File: src/rtl/mux4_rr_arbiter.sv
// mux4_rr_arbiter: round-robin arbiter owning the select of a shared 4:1 mux.
//
// Parameters
//   W         data width of i0..i3 and y
//   MAX_HOLD  max consecutive grant cycles under contention (2..255),
//             only honoured when ARB_MAXHOLD_EN is defined
//
// Ports
//   clk      clock, rising edge
//   rst_n    synchronous active-low reset
//   req[3:0] request per requester k
//   i0..i3   mux data inputs, ik belongs to requester k
//   grant    registered one-hot grant, zero when idle
//   s1, s0   registered select {s1,s0} = owner index (holds last owner when idle)
//   busy     registered, high exactly when grant is non-zero
//   y        combinational: selected input while busy, else 0
//
// Build option
//   ARB_MAXHOLD_EN  enables the hold counter that forces rotation after
//                   MAX_HOLD cycles when another requester is waiting
module mux4_rr_arbiter #(
    parameter int unsigned W        = 1,
    parameter int unsigned MAX_HOLD = 8
) (
    input  logic         clk,
    input  logic         rst_n,
    input  logic [3:0]   req,
    input  logic [W-1:0] i0,
    input  logic [W-1:0] i1,
    input  logic [W-1:0] i2,
    input  logic [W-1:0] i3,
    output logic [3:0]   grant,
    output logic         s1,
    output logic         s0,
    output logic         busy,
    output logic [W-1:0] y
);

    localparam int unsigned NREQ  = 4;
    localparam int unsigned IDX_W = 2;

    // Elaboration-time range check of the hold limit.
    if (MAX_HOLD < 2 || MAX_HOLD > 255) begin : g_max_hold_range
        $error("mux4_rr_arbiter: MAX_HOLD must be within 2..255");
    end

    typedef enum logic {
        ST_IDLE  = 1'b0,
        ST_GRANT = 1'b1
    } st_t;

    st_t              st, st_nxt;
    logic [IDX_W-1:0] owner, owner_nxt;
    logic [IDX_W-1:0] last, last_nxt;
    logic [NREQ-1:0]  grant_nxt;
    logic [IDX_W-1:0] sel_nxt;
    logic             busy_nxt;
    logic [NREQ-1:0]  others;
    logic             do_take;
    logic [IDX_W-1:0] pick;

`ifdef ARB_MAXHOLD_EN
    localparam logic [7:0] HOLD_MAX = 8'(MAX_HOLD);
    logic [7:0] hold_cnt, hold_nxt;
`endif

    // First set bit of v searched from p+1 upward, wrapping back to p.
    function automatic logic [IDX_W-1:0] rr_pick(input logic [IDX_W-1:0] p,
                                                 input logic [NREQ-1:0]  v);
        logic [IDX_W-1:0] idx;
        rr_pick = p;
        for (int k = NREQ; k >= 1; k--) begin
            idx = p + IDX_W'(k);
            if (v[idx]) rr_pick = idx;
        end
    endfunction

    // Requests from everyone except the current owner.
    assign others = req & ~NREQ'(4'b0001 << owner);

    // State register (all registered outputs live here).
    always_ff @(posedge clk) begin
        if (!rst_n) begin
            st       <= ST_IDLE;
            owner    <= '0;
            last     <= IDX_W'(3);
            grant    <= '0;
            s1       <= 1'b0;
            s0       <= 1'b0;
            busy     <= 1'b0;
`ifdef ARB_MAXHOLD_EN
            hold_cnt <= '0;
`endif
        end else begin
            st       <= st_nxt;
            owner    <= owner_nxt;
            last     <= last_nxt;
            grant    <= grant_nxt;
            {s1, s0} <= sel_nxt;
            busy     <= busy_nxt;
`ifdef ARB_MAXHOLD_EN
            hold_cnt <= hold_nxt;
`endif
        end
    end

    // Next-state and next-output logic.
    always_comb begin
        st_nxt    = st;
        owner_nxt = owner;
        last_nxt  = last;
        grant_nxt = grant;
        sel_nxt   = {s1, s0};
        busy_nxt  = busy;
        do_take   = 1'b0;
        pick      = '0;
`ifdef ARB_MAXHOLD_EN
        hold_nxt  = hold_cnt;
`endif

        unique case (st)
            ST_IDLE: begin
                if (|req) begin
                    do_take = 1'b1;
                    pick    = rr_pick(last, req);
                end
            end
            ST_GRANT: begin
                if (!req[owner]) begin
                    // Release: hand over directly, or go idle if nobody waits.
                    if (|others) begin
                        do_take = 1'b1;
                        pick    = rr_pick(owner, others);
                    end else begin
                        st_nxt    = ST_IDLE;
                        grant_nxt = '0;
                        busy_nxt  = 1'b0;
`ifdef ARB_MAXHOLD_EN
                        hold_nxt  = '0;
`endif
                    end
                end
`ifdef ARB_MAXHOLD_EN
                else if (hold_cnt >= HOLD_MAX) begin
                    // Limit reached: rotate if contended, otherwise saturate.
                    if (|others) begin
                        do_take = 1'b1;
                        pick    = rr_pick(owner, others);
                    end
                end else begin
                    hold_nxt = hold_cnt + 8'd1;
                end
`endif
            end
            default: ;
        endcase

        if (do_take) begin
            st_nxt    = ST_GRANT;
            owner_nxt = pick;
            last_nxt  = pick;
            grant_nxt = NREQ'(4'b0001 << pick);
            sel_nxt   = pick;
            busy_nxt  = 1'b1;
`ifdef ARB_MAXHOLD_EN
            hold_nxt  = 8'd1;
`endif
        end
    end

    // Output mux: data passes straight through from the selected input.
    always_comb begin
        y = '0;
        if (busy) begin
            unique case ({s1, s0})
                2'd0:    y = i0;
                2'd1:    y = i1;
                2'd2:    y = i2;
                default: y = i3;
            endcase
        end
    end

endmodule

File: config.mk
export PLATFORM = asap7
export DESIGN_NAME = mux4_rr_arbiter
export DESIGN_NICKNAME = d
export VERILOG_FILES = /design/src/rtl/mux4_rr_arbiter.sv
export SDC_FILE = /design/constraint.sdc
export NUM_CORES = 1
export LEC_CHECK = 0
export ABC_AREA = 0
export BUFFER_PORTS_ARGS = -buffer_cell BUFx2_ASAP7_75t_R
export CORE_UTILIZATION = 57
export CORNER = BC
export DETAILED_ROUTE_END_ITERATION = 10
export PLACE_DENSITY_LB_ADDON = 0.2
export SYNTH_ARGS = -nofsm -noshare
export SYNTH_HDL_FRONTEND = slang
export SYNTH_SLANG_ARGS = --single-unit
File: constraint.sdc
# times in ps, capacitances in fF
create_clock -name clk -period 428 [get_ports clk]
set_input_delay 107 -clock clk [delete_from_list [all_inputs] [get_ports clk]]
set_output_delay 107 -clock clk [all_outputs]
set_load 5 [all_outputs]
==> key figures, run 1 <==
Outcome
  – Outcome: finished, final reports clean

Logic synthesis
  – YS warnings: 1
  – Syn_nets: 108
  – Main flop type after synthesis: DFFHQNx1
  – Count of unique library cells instantiated by Yosys: 28
  – Synthesized area: 11.4 µm²
  – Seq/Total Area, Yosys: 0.255
  – #FFs+latches synth: 10
  – Cells after synthesis: 98
  – Mapped Avg Cell Area: 0.116 µm²
  – Asr flop ratio synth: 0

Route
  – Drt via density: 6.31
  – Post-DRT Antenna Nets: 0
  – First-pass iteration count of the detailed router: 2
  – DR WL/cell: 1.41 µm
  – WL final: 204 µm
  – Post-route DRC: 0
  – Via Count: approximately 920
  – Iteration-0 DRC Markers: 18

CTS
  – TritonCTS Buffers: 3
  – Htree depth: 1
  – CTS-repair resized insts: 0
  – Clock Sinks: 10
  – Post-CTS Hold Fix Bufs: 0
  – Clock transition at path regs: 12 ps
  – CTS root buf: BUFx2
  – Clock latency on the worst-skew pair: 28 ps
  – # Post-CTS Setup Buffers: 0
  – Bufs on Longest Clock Path: 2
  – CTS tree: built

Timing
  – Setup_tns: 0 ps
  – # setup viols final: 0
  – Final hold violation count: 0
  – Slew Viols, Final: 0
  – RSZ-0062 raised after global routing: no
  – Hold slack: 45.7 ps
  – Worst Clk Skew: 1.35 ps
  – Min cycle time layout: 314 ps
  – Period utilization: 0.734
  – Maximum clock frequency: 3180 MHz
  – Slew margin rel.: 0.740
  – Measured slew at the worst slew-check pin: approximately 83 ps

Setup path
  – CP arrival: about 210 ps
  – Critical Path Sink Type: primary output
  – Worst reg2reg path depth: 7
  – CP startpoint kind: input port
  – Worst Setup Path Type: input port to primary output
  – Top delay family on crit path: compound AO/OA/AOI/OAI gates
  – Most frequent CP cell: BUFx2
  – RR Endpoint: grant[2]
  – Slowest-stage cell, CP: OA211x2
  – Slowest cell delay on critical path: 25 ps
  – Critical Path RT: 321 ps
  – Buf/Inv on CP: 2
  – CP cell instances: BUFx2 -> AND2x2 -> AO21x1 -> OR2x2 -> OA211x2 -> BUFx2
  – R2R Path Start: owner[0]
  – Max Fanout on Critical Path: 1
  – R2R setup slack: 204 ps

Global route
  – All-Layer GR Usage: 0.0648
  – Global-route wire length before repair: about 360 µm
  – Grt total ovfl: 0
  – Pin count of the biggest net entering global routing: 15
  – Vias in the first global route: 875

Die
  – Core Region: 19.1 µm²
  – Die ar.: 41.9 µm²
  – I/O pin total: 18
  – Row count: 16
  – Die Wd: 6.48 µm
  – Initial core utilization: 0.597
  – Die height: 6.48 µm

Layout
  – Area grow syn2layout: 15.3%
  – # fillers: 127
  – Share of layout cells above drive strength 1: 0.451
  – Layout Nets: 125
  – Ant diodes: 0

Hold path
  – Worst Min Path Start: last[1]
  – Hold Path Class: register to register
  – Hold Path Sink: last[1]
  – Worst Hold Path Cells: 1

Run
  – Maxcap violations: 0

Pwr
  – P_leak: approximately 7.7 nW
  – Worst vdd ir: around 4.8 mV
  – Pwr dens: between 10000 and 15000 mW/mm²

Placed design
  – I/O Buffers: 17
  – DPL Wire Length: ~160 µm
  – Global placer's final weighted congestion: 0.462
cell usage after synthesis, types with 3 or more instances:
cell type | instances | area share
AND2x2 | 10 | 0.077
AO21x1 | 10 | 0.077
AO221x1 | 3 | 0.038
BUFx6f | 3 | 0.038
DFFHQNx1 | 10 | 0.26
INVx1 | 13 | 0.050
INVx2 | 3 | 0.015
NOR2x1 | 3 | 0.023
OA211x2 | 5 | 0.051
OA21x2 | 4 | 0.036
OAI21x1 | 5 | 0.051
OR3x1 | 7 | 0.054
power breakdown:
part           switching [mW]  total [mW]  internal, mW  leakage (nW)
Combinational          0.0489      0.0935        0.0446          6.01
Sequential             0.0136      0.0632        0.0496          1.56
Clock                  0.0106      0.0200       0.00942         0.130
area by class of cell:
| type | instances | area (µm²) | area share |
|---|---|---|---|
| Clock buffer | 3 | 0.219 | 0.0166 |
| Inverter | 17 | 0.889 | 0.0676 |
| Multi-Input combinational cell | 66 | 6.97 | 0.529 |
| Sequential cell | 10 | 2.92 | 0.221 |
| Tap cell | 32 | 0.933 | 0.0709 |
| Timing Repair Buffer | 17 | 1.24 | 0.0941 |
how the worst max path moves through the flow:
stage | startpoint | to | cells past startpoint
after floorplan | i2 | y | 4
after global placement | i2 | y | 6
after detailed placement | i2 | y | 6
final | i2 | y | 6
after global routing | i2 | y | 6
after CTS | i2 | y | 6
through the flow:
step                      worst slack [ps]  utilization  power (mW)  area [µm²]  instances
after floorplan                        141            -       0.146        11.4         98
after global placement                 116        0.677       0.157        12.9        142
after detailed placement               114        0.677       0.158        12.9        142
after CTS                              114        0.688       0.178        13.2        145
after global routing                   112        0.688       0.183        13.2        145
final                                  114        0.688       0.177        13.2        145
cell families (layout without fill, tap and decap cells):
group | Yosys count | count (layout) | synth area share
buf+inv | 22 | 37 | 0.134
flops | 10 | 10 | 0.255
compound gates | 33 | 33 | 0.331
simple gates | 33 | 33 | 0.280
flip-flops by register name (all words and copies together) (netlist names):
register and flops:
last 2, owner 1, s1 1, busy 1, grant 4, st 1
layer usage:
metal | GRT usage | vias up | wire length (µm)
M1 | - | 377 | -
M2 | 0.136 | 482 | 77
M3 | 0.132 | 44 | 103
M4 | 0.0310 | 12 | 16
M5 | 0.0154 | 0 | 6
M6 | 0 | 0 | 0
M7 | 0 | - | 0
cell usage in the layout, fill, tap and decap left out, drive strengths merged, types with 3 or more instances in the layout:
master	count
INV	17
OA21	4
OR3	7
OAI21	5
AND2	11
BUF	20
OA211	5
AO21	11
AO221	3
NOR2	3
DFFHQN	10
worst reg2reg max path, stage by stage, from the launching register on:
cell,delay [ps]
DFFHQNx1,69
INVx2,19
OR5x1,31
OA211x2,29
AND4x2,17
OR3x1,24
OAI22x1,12
AND2x2,17
Note: power is estimated with default switching activity, not from simulation.
==> run 2: changes to the inputs <==
--- a/config.mk
+++ b/config.mk
@@ -7,7 +7,7 @@
 export LEC_CHECK = 0
 export ABC_AREA = 0
 export BUFFER_PORTS_ARGS = -buffer_cell BUFx2_ASAP7_75t_R
-export CORE_UTILIZATION = 57
+export CORE_UTILIZATION = 54
 export CORNER = BC
 export DETAILED_ROUTE_END_ITERATION = 10
 export PLACE_DENSITY_LB_ADDON = 0.2
==> constraint.sdc (replaced) <==
# times in ps, capacitances in fF
create_clock -name clk -period 300 [get_ports clk]
set_input_delay 75 -clock clk [delete_from_list [all_inputs] [get_ports clk]]
set_output_delay 75 -clock clk [all_outputs]
set_load 5 [all_outputs]
==> key figures, run 2 (synthesis results as in run 1) <==
Layout
  – Final Cell Area: 13.3 µm² (+0.89%)
  – # fillers: 112 (-12%)
  – Largest Register: grant
  – Ant diodes: 0 (unchanged)
  – Largest registers: grant: 4 flops, last: 2 flops
  – Multi-input combinational cell area: 6.97 µm² (unchanged)
  – Share of layout cells above drive strength 1: 0.456 (+0.00481)
  – Sequential Area: 2.92 µm² (unchanged)
  – Most common cell after layout, fill and taps aside: BUFx2
  – Area grow syn2layout: 16.3%
  – Layout Nets: 125 (unchanged)
  – Max reg flops: 4 (unchanged)
  – Most frequent cells in the layout: BUFx2, INVx1, AND2x2, AO21x1, DFFHQNx1
  – Final design utilization: 0.678 (-0.0104)

Timing
  – Setup_tns: 0 ps (unchanged)
  – Slew margin rel.: 0.749 (+0.00929)
  – Measured slew at the worst slew-check pin: 80.4 ps (-2.97 ps)
  – # setup viols final: 0 (unchanged)
  – Maximum clock frequency: 3590 MHz
  – Period utilization: 0.930
  – RSZ-0062 raised after global routing: no
  – Slew Viols, Final: 0 (unchanged)
  – Min cycle time layout: 279 ps
  – Worst Clk Skew: 1.56 ps (+0.211 ps)
  – Final hold violation count: 0 (unchanged)

Pwr
  – Switching share of power: 0.409 (-0.00489)
  – Net switching power: 108 µW (+47%)
  – Clk pwr share: 0.151 (+0.038)
  – Internal: 156 µW (+50%)
  – Pwr dens: 19800 mW/mm² (+48%)
  – Worst vdd ir: 6.18 mV (+29%)
  – Reg power frac: 0.344 (-0.013)
  – P_leak: 7.79 nW (+1.1%)
  – Comb pwr share: 0.506 (-0.023)

Hold path
  – Hold Path Class: register to register
  – Worst Hold Path Cells: 1 (unchanged)

Die
  – Die Wd: 6.60 µm (+1.9%)
  – Initial core utilization: 0.583 (-0.0142)
  – Die ar.: 43.5 µm² (+3.8%)
  – I/O pin total: 18 (unchanged)
  – Core Region: 19.6 µm² (+2.4%)
  – Die height: 6.60 µm (+1.9%)
  – Row count: 16 (unchanged)

Run
  – Maxcap violations: 0 (unchanged)

Setup path
  – Max Fanout on Critical Path: 14 (+13)
  – Worst Setup Path Type: register to primary output
  – CP arrival: 204 ps (-3 ps)
  – CP startpoint kind: register
  – Worst reg2reg path depth: 7 (unchanged)
  – Critical Path RT: 225 ps (-96 ps)
  – Critical Path Sink Type: primary output

CTS
  – Clock latency on the worst-skew pair: 29 ps (about the same)
  – CTS tree: built
  – Clock Sinks: 10 (unchanged)
  – # Post-CTS Setup Buffers: 0 (unchanged)
  – Htree depth: 1 (unchanged)
  – Clock transition at path regs: 15 ps (+3 ps)
  – CTS-repair resized insts: 0 (unchanged)
  – Post-CTS Hold Fix Bufs: 0 (unchanged)
  – TritonCTS Buffers: 3 (unchanged)
  – Bufs on Longest Clock Path: 2 (unchanged)
  – CTS root buf: BUFx2

Global route
  – All-Layer GR Usage: 0.0631 (-0.00165)
  – Grt M3 use: 0.124 (-0.00821)
  – Pin count of the biggest net entering global routing: 15 (unchanged)
  – Global-route wire length before repair: 352 µm (-0.85%)
  – M4 Use GR: 0.0347 (+0.00365)
  – Vias in the first global route: 880 (+0.57%)
  – M2 Track Usage GR: 0.129 (-0.00723)
  – GRT busiest layer: M2
  – Grt total ovfl: 0 (unchanged)

Route
  – DR WL/cell: 1.43 µm (+1.7%)
  – Via Count: 898 (-1.9%)
  – Post-DRT Antenna Nets: 0 (unchanged)
  – Iteration-0 DRC Markers: 5 (-13)
  – First-pass iteration count of the detailed router: 3 (+1)
  – Drt via density: 6.15 (-2.5%)
  – Post-route DRC: 0 (unchanged)
  – WL final: 209 µm (+2.5%)

Placed design
  – Placed cell areas: 12.9 µm² (unchanged)
  – DPL Wire Length: 166 µm (+3.2%)
  – I/O Buffers: 17 (unchanged)
  – Global placer's final weighted congestion: 0.506 (+9.7%)

Outcome
  – Outcome: finished, final reports clean
## run 2: area by class of cell
class / instances / share of cell area
Clock buffer: 4 / 0.0252
Timing Repair Buffer: 17 / 0.0933
Inverter: 17 / 0.0670
Sequential cell: 10 / 0.220
Multi-Input combinational cell: 66 / 0.525
Tap cell: 32 / 0.0703
## run 2: critical path, stage by stage, from the launching register on
cell      delay, ps
DFFHQNx1         67
AND2x2           29
AO21x1           15
OR2x2            15
OA211x2          25
BUFx2            20
## run 2: per-layer routing
layer  wire, µm  vias to the layer above
M1            -                      378
M2           77                      459
M3          100                       49
M4           20                       12
M5            9                        0
M6            0                        0
M7            0                        -
## run 2: power by group through the flow
stage	sequential, mW	combinational (mW)	clock [mW]
6_report	0.0904	0.133	0.0397
5_1_grt	0.0915	0.139	0.0411
4_1_cts	0.0906	0.134	0.0398
3_5_place_dp	0.0923	0.133	0
3_3_place_gp	0.0920	0.133	0
2_1_floorplan	0.0833	0.126	0
## run 2: path summary, 6_finish.rpt
| path | to | startpoint | slack, ps |
|---|---|---|---|
| worst max-delay path | y | owner[0] | 21 |
| worst min-delay path | last[1] | last[1] | 46 |
| worst max register to register | grant[2] | owner[0] | 76 |
| worst min register to register | last[1] | last[1] | 46 |
## run 2: stage by stage
stage | hold slack, ps | power [mW] | worst slack (ps) | std cells
after floorplan | 42.4 | 0.209 | 66.9 | 98
after global placement | 45.8 | 0.225 | 51.3 | 142
after detailed placement | 46.6 | 0.225 | 50.8 | 142
after CTS | 46.5 | 0.264 | 21.6 | 146
after global routing | 47.5 | 0.272 | 17.0 | 146
final | 46.4 | 0.263 | 21.1 | 146
==> run 3: changes to the inputs <==
--- a/config.mk
+++ b/config.mk
@@ -10,7 +10,9 @@
 export CORE_UTILIZATION = 54
 export CORNER = BC
 export DETAILED_ROUTE_END_ITERATION = 10
+export HOLD_SLACK_MARGIN = 2.0
 export PLACE_DENSITY_LB_ADDON = 0.2
+export SKIP_CTS_REPAIR_TIMING = 1
 export SYNTH_ARGS = -nofsm -noshare
 export SYNTH_HDL_FRONTEND = slang
 export SYNTH_SLANG_ARGS = --single-unit
==> constraint.sdc (replaced) <==
# times in ps, capacitances in fF
create_clock -name clk -period 300 [get_ports clk]
set_input_delay 30 -clock clk [delete_from_list [all_inputs] [get_ports clk]]
set_output_delay 30 -clock clk [all_outputs]
set_load 5 [all_outputs]
==> key figures, run 3 (synthesis results as in run 1) <==
Die
  – Die ar.: 43.5 µm² (unchanged)
  – I/O pin total: 18 (unchanged)
  – Die height: 6.60 µm (unchanged)
  – Core Region: 19.6 µm² (unchanged)
  – Initial core utilization: 0.583 (unchanged)
  – Die Wd: 6.60 µm (unchanged)
  – Row count: 16 (unchanged)

Layout
  – Sequential Area: 2.92 µm² (unchanged)
  – Area grow syn2layout: 16.3% (unchanged)
  – Largest registers: grant: 4 flops, last: 2 flops
  – Most frequent cells in the layout: BUFx2, INVx1, AND2x2, AO21x1, DFFHQNx1
  – Multi-input combinational cell area: 6.97 µm² (unchanged)
  – Largest Register: grant
  – Max reg flops: 4 (unchanged)
  – Final Cell Area: 13.3 µm² (unchanged)
  – Share of layout cells above drive strength 1: 0.456 (unchanged)
  – Ant diodes: 0 (unchanged)
  – # fillers: 121 (+8.0%)
  – Layout Nets: 125 (unchanged)
  – Most common cell after layout, fill and taps aside: BUFx2

Placed design
  – I/O Buffers: 17 (unchanged)
  – Global placer's final weighted congestion: 0.518 (+2.3%)
  – Worst slack at placement: 71.5 ps (+20.7 ps)
  – DPL Wire Length: 161 µm (-2.8%)
  – Placed cell areas: 12.9 µm² (unchanged)

Route
  – Via Count: 907 (+1.0%)
  – DR WL/cell: 1.40 µm (-2.4%)
  – Drt via density: 6.21 (+1.0%)
  – Routed wl M4: 21 µm (+5.0%)
  – Post-DRT Antenna Nets: 0 (unchanged)
  – Post-route DRC: 0 (unchanged)
  – Iteration-0 DRC Markers: 53 (+48)
  – M3 WL post-DR: 100 µm (unchanged)
  – First-pass iteration count of the detailed router: 4 (+1)
  – M2 WL: 73 µm (-5.2%)
  – WL final: 204 µm (-2.4%)

Global route
  – Grt total ovfl: 0 (unchanged)
  – Pin count of the biggest net entering global routing: 15 (unchanged)
  – All-Layer GR Usage: 0.0660 (+0.00293)
  – Vias in the first global route: 905 (+2.8%)
  – Global-route wire length before repair: 368 µm (+4.5%)

Setup path
  – Max Fanout on Critical Path: 14 (unchanged)
  – Worst Setup Path Type: register to primary output
  – R2R Path Start: owner[0]
  – CP arrival: 205 ps (about the same)
  – Top delay family on crit path: flip-flops
  – CP startpoint kind: register
  – Buf/Inv on CP: 1 (unchanged)
  – CP cell instances: AND2x2 -> AO21x1 -> OR2x2 -> OA211x2 -> BUFx2
  – Slowest-stage cell, CP: DFFHQNx1
  – Slowest cell delay on critical path: 68 ps (about the same)
  – Critical Path RT: 270 ps (+45 ps)
  – Crit path from: owner[0]
  – Critical Path Sink Type: primary output

Timing
  – Maximum clock frequency: 4260 MHz (+19%)
  – Slew margin rel.: 0.750 (+0.00143)
  – Measured slew at the worst slew-check pin: 79.9 ps (-0.458 ps)
  – Worst Clk Skew: 1.45 ps (-0.102 ps)
  – Setup ws final: 65.1 ps (+44.0 ps)
  – Slew Viols, Final: 0 (unchanged)
  – Hold slack: 23.5 ps (-22.9 ps)
  – Setup_tns: 0 ps (unchanged)
  – Min cycle time layout: 235 ps (-44.0 ps)
  – Period utilization: 0.783 (-0.147)
  – Final hold violation count: 0 (unchanged)
  – # setup viols final: 0 (unchanged)
  – RSZ-0062 raised after global routing: no

CTS
  – Clock Sinks: 10 (unchanged)
  – CTS tree: built
  – CTS root buf: BUFx2
  – Clock latency on the worst-skew pair: 29 ps (about the same)
  – Clock transition at path regs: 15 ps (about the same)
  – Bufs on Longest Clock Path: 2 (unchanged)
  – Htree depth: 1 (unchanged)
  – TritonCTS Buffers: 3 (unchanged)

Outcome
  – Outcome: finished, final reports clean

Hold path
  – Hold Path Class: input port to register
  – Worst Min Path Start: rst_n

Pwr
  – Final Power: 263 µW (about the same)
  – Pwr dens: 19800 mW/mm² (about the same)
  – P_leak: 7.79 nW (unchanged)
  – Worst vdd ir: 7.03 mV (+14%)

Run
  – Maxcap violations: 0 (unchanged)
==> run 3: cell counts in the layout (fill, tap and decap cells not counted) <==
Identical to the previous run, type by type.
==> run 3: through the flow <==
stage | utilization | cells
finish | 0.678 | 146
CTS | 0.678 | 146
detailed placement | 0.661 | 142
global route | 0.678 | 146
floorplan | - | 98
global placement | 0.661 | 142
==> run 3: report_power, final <==
group          total (mW)  switching, mW  internal [mW]
combinational       0.133         0.0696         0.0636
clock              0.0396         0.0182         0.0214
sequential         0.0905         0.0199         0.0706
total               0.263          0.108          0.156
==> run 3: worst paths after layout <==
check | end | slack (ps) | cells after the start
worst max-delay path | y | 65 | 5
worst min-delay path | st | 23 | 2
worst max register to register | grant[2] | 75 | 7
worst min register to register | last[1] | 46 | 1
==> run 3: layout make-up <==
cell class	instances	share of cell area
Clock buffer	4	0.0252
Sequential cell	10	0.220
Timing Repair Buffer	17	0.0933
Tap cell	32	0.0703
Multi-Input combinational cell	66	0.525
Inverter	17	0.0670
==> run 3: per-layer routing <==
| layer | part of all wire | vias up | global-route usage |
|---|---|---|---|
| M7 | 0 | - | 0 |
| M6 | 0 | 0 | 0 |
| M5 | 0.039 | 0 | 0.0193 |
| M4 | 0.10 | 12 | 0.0416 |
| M3 | 0.49 | 58 | 0.119 |
| M2 | 0.36 | 459 | 0.145 |
| M1 | - | 378 | - |
